==> src/rtl/nbits_seq_divider.sv <==
// Iterative unsigned restoring divider: one quotient bit per clock, start/done handshake.
// Optional `DIV_ZERO_FAST_EN: a zero divisor completes in one cycle without iterating.
module nbits_seq_divider #(
    parameter int N = 8
) (
    input  logic         clk,
    input  logic         rst,
    input  logic         start,
    input  logic [N-1:0] a,
    input  logic [N-1:0] b,
    output logic         busy,
    output logic         done,
    output logic [N-1:0] q,
    output logic [N-1:0] r,
    output logic         div_by_zero
);
    localparam int CW = $clog2(N);

    typedef enum logic [1:0] {
        S_IDLE = 2'd0,
        S_CALC = 2'd1,
        S_DONE = 2'd2
    } state_t;

    state_t        state_q, state_d;
    logic [N-1:0]  dvd_q, dvd_d;
    logic [N-1:0]  dvs_q, dvs_d;
    logic [N-1:0]  rem_q, rem_d;
    logic [N-1:0]  q_q, q_d;
    logic [N-1:0]  r_q, r_d;
    logic [CW-1:0] cnt_q, cnt_d;
    logic          dbz_pend_q, dbz_pend_d;
    logic          dbz_q, dbz_d;

    logic [N:0]    rem_shift;
    logic [N:0]    diff;
    logic          qbit;
    logic          last_iter;
    logic          accept;
    logic          fast_zero;

    // Trial subtract is N+1 bits wide so a divisor above 2^(N-1) cannot overflow it.
    always_comb begin
        accept    = start && (state_q != S_CALC);
`ifdef DIV_ZERO_FAST_EN
        fast_zero = accept && (b == '0);
`else
        fast_zero = 1'b0;
`endif
        rem_shift = {rem_q, dvd_q[N-1]};
        diff      = rem_shift - {1'b0, dvs_q};
        qbit      = ~diff[N];
        last_iter = (cnt_q == CW'(N - 1));
    end

    always_ff @(posedge clk or posedge rst) begin
        if (rst) begin
            state_q    <= S_IDLE;
            dvd_q      <= '0;
            dvs_q      <= '0;
            rem_q      <= '0;
            q_q        <= '0;
            r_q        <= '0;
            cnt_q      <= '0;
            dbz_pend_q <= 1'b0;
            dbz_q      <= 1'b0;
        end else begin
            state_q    <= state_d;
            dvd_q      <= dvd_d;
            dvs_q      <= dvs_d;
            rem_q      <= rem_d;
            q_q        <= q_d;
            r_q        <= r_d;
            cnt_q      <= cnt_d;
            dbz_pend_q <= dbz_pend_d;
            dbz_q      <= dbz_d;
        end
    end

    always_comb begin
        state_d = state_q;
        case (state_q)
            S_IDLE, S_DONE: begin
                if (fast_zero) begin
                    state_d = S_DONE;
                end else if (accept) begin
                    state_d = S_CALC;
                end else begin
                    state_d = S_IDLE;
                end
            end
            S_CALC:  state_d = last_iter ? S_DONE : S_CALC;
            default: state_d = S_IDLE;
        endcase
    end

    // The dividend register doubles as the quotient accumulator: bits shift out the
    // top into the remainder while quotient bits enter at the bottom.
    always_comb begin
        dvd_d      = dvd_q;
        dvs_d      = dvs_q;
        rem_d      = rem_q;
        q_d        = q_q;
        r_d        = r_q;
        cnt_d      = cnt_q;
        dbz_pend_d = dbz_pend_q;
        dbz_d      = dbz_q;
        if (accept) begin
            dvd_d      = a;
            dvs_d      = b;
            rem_d      = '0;
            cnt_d      = '0;
            dbz_pend_d = (b == '0);
            if (fast_zero) begin
                q_d   = '1;
                r_d   = a;
                dbz_d = 1'b1;
            end
        end else if (state_q == S_CALC) begin
            rem_d = qbit ? diff[N-1:0] : rem_shift[N-1:0];
            dvd_d = {dvd_q[N-2:0], qbit};
            cnt_d = cnt_q + 1'b1;
            if (last_iter) begin
                q_d   = {dvd_q[N-2:0], qbit};
                r_d   = qbit ? diff[N-1:0] : rem_shift[N-1:0];
                dbz_d = dbz_pend_q;
            end
        end
    end

    always_comb begin
        busy        = (state_q == S_CALC);
        done        = (state_q == S_DONE);
        q           = q_q;
        r           = r_q;
        div_by_zero = dbz_q;
    end
endmodule

==> config.mk <==
export PLATFORM = ihp-sg13g2
export DESIGN_NAME = nbits_seq_divider
export DESIGN_NICKNAME = d
export VERILOG_FILES = /design/src/rtl/nbits_seq_divider.sv
export SDC_FILE = /design/constraint.sdc
export NUM_CORES = 1
export LEC_CHECK = 0
export BUFFER_PORTS_ARGS = -buffer_cell sg13g2_buf_1
export CAP_MARGIN = 10
export CORE_MARGIN = 24
export CORE_UTILIZATION = 45
export CTS_CLUSTER_SIZE = 4
export DETAILED_ROUTE_END_ITERATION = 8
export PLACE_DENSITY = 0.65
export SYNTH_ARGS = -nofsm -noshare
export SYNTH_HDL_FRONTEND = slang
export SYNTH_SLANG_ARGS = --single-unit
==> constraint.sdc <==
create_clock -name clk -period 2.18 [get_ports clk]
set_input_delay 0.218 -clock clk [delete_from_list [all_inputs] [get_ports clk]]
set_output_delay 0.218 -clock clk [all_outputs]
set_load 0.03 [all_outputs]
# Word level (Yosys, flattened, before mapping)

Index checks and enable logic that the tools add are counted.

Divide/modulo/power cells: 0
Order comparisons: 0
Shift operators: 0
Reductions and logical operators: 6
Bitwise logic cells: 2
Multiplexer cells: 19
Multipliers: 0
Eq/ne operators: 4
$add $sub $neg: 2

Operator list:

| kind                                                   | count |
|---|---|
| two-way mux 8 bit                                      | 11 |
| subtractor 9 x 8 -> 9 bit                              | 1 |
| logical NOT 8 bit                                      | 1 |
| two-way mux 3 bit                                      | 2 |
| two-way mux 1 bit                                      | 4 |
| one-hot mux 2 bit (2 select lines)                     | 1 |
| adder 3 x 1 -> 3 bit (second input constant)           | 1 |
| equality test 3 bit (second input constant)            | 1 |
| AND reduction 3 bit                                    | 1 |
| equality test 2 x 1 -> 1 bit (second input constant)   | 1 |
| equality test 2 bit (second input constant)            | 1 |
| logical NOT 2 bit                                      | 1 |
| two-way mux 2 bit                                      | 1 |
| inequality test 2 x 1 -> 1 bit (second input constant) | 1 |
| inverter 1 bit                                         | 2 |
| nonzero test 2 bit                                     | 1 |
| OR reduction 2 bit                                     | 1 |
| logical AND 1 bit                                      | 1 |

Register bits: 47
Bits in read-only memories: 0
Latch bits: 0
RAM bits: 0
Memories kept: 0
Output and inout port bits: 19

# Logic depth before layout (Yosys ltp)

Gate-level depths: netlist of the first run.

Depth in word-level cells: 5
Gate-level depth with buffers: 11
Depth with buffers taken out: 8

# Least setup slack after synthesis of the first run

Ideal clock, no wire load.

Kind: reg2reg
Start: register rem_q[1]
End: register r_q[3] (netlist: r[3])
Buffers on the path: 3
Arrival: 1,462 ps
Clock period less this slack: 1,583 ps
Library setup time: 121 ps
Stages on the path, launching flop included: 12
Setup slack: 597 ps
Path through: dfrbpq_1 buf_8 nor2b_1 o21ai_1 nor4_1 nor4_2 a21o_1 nand4_1 buf_4 buf_8 or4_1 nand3_1

Cells in the longest elaborated chain, start to end: 5

Ends and longest elaborated chain:

| what                      | RTL line | RTL |
|---|---|---|
| start, declared           | 28       | `logic [N-1:0] rem_q, rem_d;` |
| start signal, assigned    | 71       | `rem_q <= rem_d;` |
| subtractor 9 x 8 -> 9 bit | 51       | `diff = rem_shift - {1'b0, dvs_q};` |
| two-way mux 8 bit         | 125      | `r_d = qbit ? diff[N-1:0] : rem_shift[N-1:0];` |
| two-way mux 8 bit         | 123      | `if (last_iter) begin` |
| two-way mux 8 bit         | 119      | `end else if (state_q == S_CALC) begin` |
| two-way mux 8 bit         | 108      | `if (accept) begin` |
| end signal, assigned      | 73       | `r_q <= r_d;` |
| end, declared             | 30       | `logic [N-1:0] r_q, r_d;` |

Every way passes these cells. The select of a mux whose other input is x is not followed.
A chain may end at the register's enable or synchronous reset.

# Worst setup path in the final report of the first run

Start: register rem_q[1]
End: register r_q[1] (netlist: r[1])

Same word-level chain as after synthesis.

==> flow_metrics.py, run 1 <==
metrics = {
    "timing": {
        "worst_slew_pin_slew_ns": 0.3139,
        "slew_headroom_pct": 87.48,
        "fmax_mhz": 514.2,
        "finalHoldViolCount": 0,
        "fin_crit_sh_pct": 89.21,
        "setup_viol": 0,
        "fin_crit_ns": 1.945,
        "fanout_violations": 0,
        "rsz0062_at_grt": "false",
        "maxSlewViolCount": 0,
        "fin_tns_setup_ns": 0,
        "skew_ns": 0.004671,
    },
    "synthesis": {
        "synth_simple_gate_area_share_pct": 28.37,
        "syn_area_per_cell_um2": 16.53,
        "synth_seq_cells": 47,
        "synth_nets": 324,
        "yosysSeqAreaShare_pct": 45.68,
        "syn_area_um2": 5040,
        "synth_cells": 305,
        "synth_mux_area_share_pct": 7.560,
        "synth_comb_area_leader": "simple AND/OR/NAND/NOR gates",
        "yosysWarnings": 1,
        "ys.flop_type": "dfrbpq_1",
        "yosys.area_share.xor_xnor_pct": 2.592,
        "synth_cell_types": 31,
        "synth-compound-area-share_pct": 9.861,
    },
    "clock_tree": {
        "clk_pin_slew_ns": 0.05,
        "tritoncts": "done",
        "cts_resized": 0,
        "htree_levels": 3,
        "cts_hold_buf": 0,
        "cts_buffers": 9,
        "cts-root-buf": "buf_4",
        "clk_latency_ns": 0.24,
        "clk_path_buf_depth": 2,
        "postCtsSetupRepairBufs": 0,
        "clock_sinks": 47,
    },
    "setup_path": {
        "worstSetupStartpointType": "flip-flop",
        "worst_ep_required_time_ns": 2.30,
        "path_class": "reg -> reg",
        "r2r_slack_ns": 0.24,
        "max_stage_delay_ns": 0.32,
        "crit_buf_inv": 2,
        "path_cells": "buf_1 > nand2b_1 > and3_1 > nor4_1 > nor4_2 > a221oi_1 > nand4_1 > buf_1 > or4_1 > nand4_1",
        "cp_max_fo": 8,
        "slowest_stage": "nand4_1",
        "crit_arrival_ns": 2.06,
        "cp_top_family": "simple AND/OR/NAND/NOR gates",
        "crit_path_end_kind": "flip-flop",
    },
    "global_route": {
        "grt_usage_pct": 5.624,
        "grt_pass1_wl_um": 15130,
        "antenna_found_initial": 0,
        "overflow": 0,
        "grt_max_degree": 9,
        "grt_pass1_vias": 2387,
    },
    "floorplanning": {
        "die_h_um": 153.8,
        "coreArea_um2": 10780,
        "nWellTaps": 0,
        "start_util_pct": 46.77,
        "dieArea_um2": 23670,
        "io_pins": 38,
        "die_w_um": 153.8,
        "num_rows": 27,
    },
    "placement": {
        "io_buffers": 37,
        "gp_congestion": 0.4839,
        "post_dp_cell_area_um2": 5327,
        "hpwl_um": 7416,
    },
    "power_and_ir_drop": {
        "max-vdd-ir-drop_uv": 7225,
        "powerDensity_nw_per_um2": 742.1,
        "leakagePower_nw": 354.9,
    },
    "route": {
        "post_drt_wl_per_cell_um": 25.82,
        "wirelength_um": 9426,
        "drtIter0Drc": 126,
        "drc_errors": 0,
        "drt-pass1-iter-count": 4,
        "antenna_left": 0,
        "viasPerCell": 6.408,
        "vias": 2339,
    },
    "finish": {
        "multi_input_comb_area_um2": 2439,
        "n_antenna_cell": 0,
        "area_growth_pct": 8.387,
        "seqCellArea_um2": 2302,
        "design_area_um2": 5463,
        "n_fill_cell": 631,
        "finalNetCount": 385,
        "final_layout_size_suffix_gt1_share_pct": 3.836,
    },
    "run": {
        "cap_violations": 0,
    },
    "min_path": {
        "hp-class": "in -> reg",
    },
    "status": {
        "outcome": "completed",
    },
}
==> synthesized netlist by cell type, types with 4 or more instances <==
library cell / count / area share, %
a21o_1: 6 / 1.5
a21oi_1: 13 / 2.3
and2_1: 4 / 0.72
buf_1: 16 / 2.3
buf_8: 4 / 1.9
dfrbpq_1: 47 / 46
inv_1: 11 / 1.2
mux2_1: 21 / 7.6
nand2_1: 28 / 4.0
nand2b_1: 8 / 1.4
nand3_1: 26 / 4.7
nand3b_1: 12 / 3.0
nand4_1: 12 / 2.6
nor2_1: 7 / 1.0
nor2b_1: 15 / 2.7
nor3_1: 5 / 0.90
nor4_1: 7 / 1.5
o21ai_1: 25 / 4.5
or4_1: 9 / 2.6
xnor2_1: 6 / 1.7
==> sequential cells by signal (all words and copies together) (netlist names) <==
| signal | count |
|---|---|
| dvs_q | 8 |
| state_q | 2 |
| q | 8 |
| dbz_pend_q | 1 |
| r | 8 |
| div_by_zero | 1 |
| rem_q | 8 |
| cnt_q | 3 |
| dvd_q | 8 |
==> where the power goes <==
group	total (mW)	internal, mW	switching (mW)
Sequential	1.93	1.72	0.213
Combinational	1.78	0.733	1.04
Clock	0.343	0.153	0.190
==> cell type report <==
type,instances,share of cell area [%]
sequential,47,42.15
timing repair buffer,72,9.631
inverter,11,1.096
multi-input combinational,225,44.64
clock inverter,1,0.09963
clock buffer,9,2.391
==> logic make-up after synthesis <==
family                    count (synthesis)
and+or+nand+nor                         145
AOI/OAI and AO/OA                        50
DFF                                      47
buffers and inverters                    33
muxes                                    21
xor gates and xnor gates                  9
==> cells in the final DEF, fill, tap and decap left out, types with 8 or more instances in the layout <==
cell / Yosys / routed
or4_1: 9 / 9
nand4_1: 12 / 12
o21ai_1: 25 / 25
buf_1: 16 / 70
nor2b_1: 15 / 15
nand2b_1: 8 / 8
nand3_1: 26 / 26
nand3b_1: 12 / 12
inv_1: 11 / 12
a21oi_1: 13 / 13
dfrbpq_1: 47 / 47
nand2_1: 28 / 28
mux2_1: 21 / 21
buf_4: 2 / 9
==> worst paths after layout <==
check                                 to  cells past startpoint      from
worst min-delay path            dvs_q[3]                      2      b[3]
worst min register to register      r[7]                      2      r[7]
worst max register to register      r[1]                     10  rem_q[1]
worst max-delay path                r[1]                     10  rem_q[1]
min in group asynchronous       cnt_q[0]                      2       rst
max in group asynchronous       rem_q[6]                      4       rst
==> stage by stage <==
step / utilization (%) / std cells / total power [mW] / setup WS (ns) / hold WS, ns
2_1_floorplan: - / 305 / 3.398 / 0.5971 / 0.2622
4_1_cts: 50.69 / 365 / 4.078 / 0.2407 / 0.1701
6_report: 50.69 / 365 / 4.054 / 0.2352 / 0.1810
3_3_place_gp: 49.43 / 355 / 3.697 / 0.3625 / 0.2707
3_5_place_dp: 49.43 / 355 / 3.727 / 0.2546 / 0.2752
5_1_grt: 50.69 / 365 / 4.344 / 0.07042 / 0.1525
==> routing by layer <==
layer | vias up | wire length, µm | track usage, %
Metal1 | 1251 | - | -
Metal2 | 1052 | 5158 | 14.64
Metal3 | 36 | 4081 | 8.552
Metal4 | 0 | 187 | 0
Metal5 | - | 0 | 0
(Power assumes the default switching activity.)
==> run 2: changes to the inputs <==
Settings changed: CORE_UTILIZATION 45 to 58, MAX_ROUTING_LAYER set to Metal4, PLACE_DENSITY 0.65 to 0.81, SETUP_SLACK_MARGIN set to 0.15.
==> run 2 against run 1 <==
Clock-buffer cell count is the same. Non-clock buffer count shrank 1. Register-to-register slack gained 0.06 ns. Flip-flop and latch count is the same. Sequential power hardly changed. Critical path depth did not move. Via count up 2.8%. Design area fell by 0.17%. Routed wire length down 2.5%. Global-route usage up 3.4 points. Critical endpoint is now rem_q[2]. Largest power group unchanged.
==> flow_metrics.py, run 2 (same netlist as run 1, synthesis figures left out) <==
metrics = {
    "status": {
        "outcome": "completed",
    },
    "clock_tree": {
        "cts-root-buf": "buf_4",
        "clock_sinks": 47,
        "tritoncts": "done",
        "clk_pin_slew_ns": 0.05,
        "clk_path_buf_depth": 2,
        "htree_levels": 3,
        "cts_buffers": 9,
        "clk_latency_ns": 0.23,
        "cts_hold_buf": 0,
    },
    "setup_path": {
        "crit_arrival_ns": 1.99,
        "worst_ep_required_time_ns": 2.29,
        "crit_path_end_kind": "flip-flop",
        "path_class": "reg -> reg",
        "worstSetupStartpointType": "flip-flop",
        "crit_buf_inv": 2,
        "slowest_stage": "nor4_2",
        "cp_max_fo": 8,
        "cp_top_family": "simple AND/OR/NAND/NOR gates",
        "path_cells": "nor2b_2 > and3_1 > nor4_1 > nor4_2 > a21o_1 > nand4_1 > buf_2 > buf_1 > or4_1 > nand4_1",
        "max_stage_delay_ns": 0.26,
        "crit_top_cell": "nand4_1",
    },
    "placement": {
        "dp_cells": 352,
        "io_buffers": 37,
        "hpwl_um": 7158,
        "gp_congestion": 0.5941,
        "post_dp_cell_area_um2": 5302,
    },
    "floorplanning": {
        "start_util_pct": 59.66,
        "die_h_um": 141.2,
        "coreArea_um2": 8448,
        "die_w_um": 141.2,
        "nWellTaps": 0,
        "num_rows": 24,
        "dieArea_um2": 19940,
        "io_pins": 38,
    },
    "timing": {
        "fmax_mhz": 531.4,
        "finalHoldViolCount": 0,
        "maxSlewViolCount": 0,
        "fanout_violations": 0,
        "fin_crit_ns": 1.882,
        "fin_tns_setup_ns": 0,
        "slew_headroom_pct": 89.91,
        "setup_viol": 0,
        "skew_ns": 0.008213,
        "worst_slew_pin_slew_ns": 0.2531,
        "rsz0062_at_grt": "false",
        "fin_crit_sh_pct": 86.32,
    },
    "route": {
        "drtIter0Drc": 160,
        "viasPerCell": 6.607,
        "vias": 2405,
        "antenna_left": 0,
        "drt-pass1-iter-count": 4,
        "drc_errors": 0,
        "wirelength_um": 9192,
        "post_drt_wl_per_cell_um": 25.25,
    },
    "power_and_ir_drop": {
        "max-vdd-ir-drop_uv": 5444,
        "power_mw": 4.088,
        "p_comb_share_pct": 44.1,
        "powerDensity_nw_per_um2": 749.5,
        "p_clk_share_pct": 8.4,
        "leakagePower_nw": 211.9,
        "seq_power_share_pct": 47.5,
        "p_int_mw": 2.625,
        "netSwitchingPower_mw": 1.462,
        "sw_frac_of_total_pct": 35.78,
    },
    "finish": {
        "finalNetCount": 384,
        "final_common_cell": "buf_1",
        "n_antenna_cell": 0,
        "final_layout_size_suffix_gt1_share_pct": 3.571,
        "area_growth_pct": 8.207,
        "design_area_um2": 5454,
        "most-common-layout-cells": "buf_1, dfrbpq_1, nand2_1",
        "utilization_pct": 64.56,
        "fin_cells": 364,
    },
    "global_route": {
        "grt_pass1_vias": 2339,
        "grt_pass1_wl_um": 14590,
        "overflow": 0,
        "grt_usage_pct": 9.000,
        "grt_max_degree": 9,
        "antenna_found_initial": 0,
    },
    "min_path": {
        "hp-class": "in -> reg",
    },
    "run": {
        "cap_violations": 0,
    },
}
## run 2: cell type report
type,instances,area (µm²)
fillers,435,2994
multi-input cells,225,2439
flip-flops and latches,47,2302
repair buffers,71,517.1
clock buffers,9,130.6
inverters,11,59.88
clock inverters,1,5.443
## run 2: metrics by stage
step                      hold slack [ns]  worst slack (ns)
after global placement             0.2700            0.3886
after floorplan                    0.2622            0.5971
after global routing               0.1692            0.1423
after detailed placement           0.2747            0.2719
final                              0.1848            0.2981
after CTS                          0.1769            0.2542
## run 2: power by group through the flow
stage	combinational [mW]	clock, mW	sequential [mW]
5_1_grt	1.98	0.387	1.98
2_1_floorplan	1.38	0	2.02
6_report	1.80	0.344	1.94
3_3_place_gp	1.70	0	1.94
4_1_cts	1.78	0.352	1.94
3_5_place_dp	1.77	0	1.96
## run 2: worst paths after layout
path                       slack [ns]  cells after the start        to     start
min in group asynchronous        0.31                      2  rem_q[0]       rst
setup / recovery                 0.30                     10  rem_q[2]  dvs_q[0]
hold reg to reg                  0.28                      2      r[7]      r[7]
setup reg to reg                 0.30                     10  rem_q[2]  dvs_q[0]
hold / removal                   0.18                      2  dvs_q[5]      b[5]
max in group asynchronous        1.32                      4      q[2]       rst
## run 2: timing repair
action	4_1_cts	5_1_grt
setup buffers	0	2
gates resized for setup	0	1
setup endpoints to repair	0	5
hold endpoints to repair	0	0
## run 2: metal layers
layer | global-route usage, % | wire (µm)
Metal4 | 0.4453 | 496
Metal2 | 18.07 | 5142
Metal5 | - | 0
Metal3 | 8.607 | 3553
==> run 3: changes to the inputs <==
--- a/constraint.sdc
+++ b/constraint.sdc
@@ -3,2 +3,2 @@
 set_output_delay 0.218 -clock clk [all_outputs]
-set_load 0.03 [all_outputs]
+set_load 0.005 [all_outputs]
==> run 3 against run 2 <==
Worst setup slack lost 0.047 ns. Combinational power shrank 7%. Via count is essentially flat. Sequential power is essentially flat. Worst hold slack gained 0.0048 ns. Largest power group unchanged. Maximum frequency shrank 2.4%. Total power shrank 3.4%. Critical path depth grew 1. Critical path type unchanged. Clock power shrank 3%. Final cell count grew 0.27%. Die area is the same.
==> flow_metrics.py, run 3 (same netlist as run 1, synthesis figures left out) <==
metrics = {
    "route": {
        "drc_errors": 0,
        "drt-pass1-iter-count": 4,
        "viasPerCell": 6.586,
        "antenna_left": 0,
        "wirelength_um": 8999,
        "drtIter0Drc": 157,
        "vias": 2404,
        "post_drt_wl_per_cell_um": 24.65,
    },
    "finish": {
        "n_antenna_cell": 0,
        "finalNetCount": 385,
        "final_layout_size_suffix_gt1_share_pct": 3.836,
        "design_area_um2": 5472,
        "area_growth_pct": 8.567,
        "final_common_cell": "buf_1",
        "fin_cells": 365,
        "most-common-layout-cells": "buf_1, dfrbpq_1, nand2_1",
    },
    "clock_tree": {
        "cts_buffers": 9,
        "tritoncts": "done",
        "clock_sinks": 47,
        "clk_latency_ns": 0.23,
        "htree_levels": 3,
        "cts_hold_buf": 0,
        "clk_path_buf_depth": 2,
        "clk_pin_slew_ns": 0.05,
        "cts-root-buf": "buf_4",
    },
    "global_route": {
        "grt_pass1_vias": 2316,
        "grt_pass1_wl_um": 14620,
        "grt_usage_pct": 8.993,
        "overflow": 0,
        "antenna_found_initial": 0,
        "grt_max_degree": 9,
    },
    "timing": {
        "fmax_mhz": 518.5,
        "fin_crit_ns": 1.929,
        "setup_viol": 0,
        "maxSlewViolCount": 0,
        "skew_ns": 0.007269,
        "fin_tns_setup_ns": 0,
        "fanout_violations": 0,
        "fin_crit_sh_pct": 88.47,
        "worst_slew_pin_slew_ns": 0.2689,
        "finalHoldViolCount": 0,
        "slew_headroom_pct": 89.28,
        "rsz0062_at_grt": "false",
    },
    "floorplanning": {
        "coreArea_um2": 8448,
        "start_util_pct": 59.66,
        "die_h_um": 141.2,
        "io_pins": 38,
        "nWellTaps": 0,
        "num_rows": 24,
        "die_w_um": 141.2,
        "dieArea_um2": 19940,
    },
    "placement": {
        "dp_cells": 352,
        "io_buffers": 37,
        "post_dp_cell_area_um2": 5302,
        "hpwl_um": 6976,
        "gp_congestion": 0.5941,
    },
    "power_and_ir_drop": {
        "p_comb_share_pct": 42.4,
        "p_clk_share_pct": 8.5,
        "p_int_mw": 2.632,
        "leakagePower_nw": 214.0,
        "max-vdd-ir-drop_uv": 5966,
        "sw_frac_of_total_pct": 33.35,
        "seq_power_share_pct": 49.1,
        "netSwitchingPower_mw": 1.317,
        "power_mw": 3.949,
        "powerDensity_nw_per_um2": 721.7,
    },
    "run": {
        "cap_violations": 0,
    },
    "setup_path": {
        "path_class": "reg -> reg",
        "r2r_slack_ns": 0.25,
        "reg2reg_to": "rem_q[2]",
        "startpoint": "rem_q[1]",
        "crit_arrival_ns": 2.04,
        "cp_max_fo": 8,
        "worst_ep_required_time_ns": 2.30,
        "rr_worst_depth": 11,
        "worstSetupStartpointType": "flip-flop",
        "crit_path_end_kind": "flip-flop",
        "r2r_start": "rem_q[1]",
    },
    "min_path": {
        "hold_start": "b[4]",
        "hp-class": "in -> reg",
        "worstHoldPathCells": 2,
        "hold_path_end": "dvs_q[4]",
    },
    "status": {
        "outcome": "completed",
    },
}
[run 3: changes by cell type in the layout (fill, tap and decap cells not counted)]
cell,previous run,this run
buf_1,70,71
nor4_1,7,6
nor4_2,1,2
[run 3: metal layers]
| layer | routed length, µm | global-route usage, % | up-vias |
|---|---|---|---|
| Metal1 | - | - | 1249 |
| Metal2 | 5096 | 18.44 | 1078 |
| Metal3 | 3520 | 8.625 | 77 |
| Metal4 | 382 | 0.02344 | 0 |
| Metal5 | 0 | - | - |
[run 3: stage by stage]
| step | hold slack [ns] | util (%) | setup slack, ns |
|---|---|---|---|
| after global routing | 0.1617 | 64.78 | 0.1076 |
| after global placement | 0.2705 | 62.76 | 0.3883 |
| final | 0.1897 | 64.78 | 0.2513 |
| after detailed placement | 0.2739 | 62.76 | 0.2373 |
| after CTS | 0.1757 | 64.37 | 0.2203 |
| after floorplan | 0.2622 | - | 0.5975 |
[run 3: critical path, cell delays in order, from the launching register on]
cell and delay [ns]:
dfrbpq_1 0.22, buf_1 0.15, nand2b_1 0.08, and3_1 0.15, nor4_1 0.21, nor4_2 0.13
a221oi_1 0.17, nand4_1 0.20, buf_2 0.16, buf_1 0.10, or4_1 0.19, nand4_1 0.05
[run 3: worst max-delay path by stage]
| stage | end | slack (ns) | cells after the start |
|---|---|---|---|
| after floorplan | r[3] | 0.60 | 11 |
| after global placement | rem_q[1] | 0.39 | 10 |
| after detailed placement | rem_q[2] | 0.24 | 10 |
| after CTS | rem_q[2] | 0.22 | 10 |
| after global routing | rem_q[2] | 0.11 | 11 |
| final | rem_q[2] | 0.25 | 11 |
[run 3: power by group through the flow]
stage	sequential (mW)	combinational (mW)	clock, mW
2_1_floorplan	1.89	1.37	0
3_3_place_gp	1.94	1.57	0
3_5_place_dp	1.96	1.62	0
4_1_cts	1.94	1.63	0.347
5_1_grt	1.99	1.86	0.379
6_report	1.94	1.67	0.335
[run 3: repair_timing]
item	CTS	global route
setup buffers	0	3
setup endpoints to repair	0	7
resized for setup	0	2
[run 3: layout make-up]
cell class,instances,area [µm²]
clock buffer,9,130.6
fill,420,2976
timing repair buffer,72,524.4
clock inverter,1,5.443
multi-input combinational,225,2449
sequential,47,2302
inverter,11,59.88
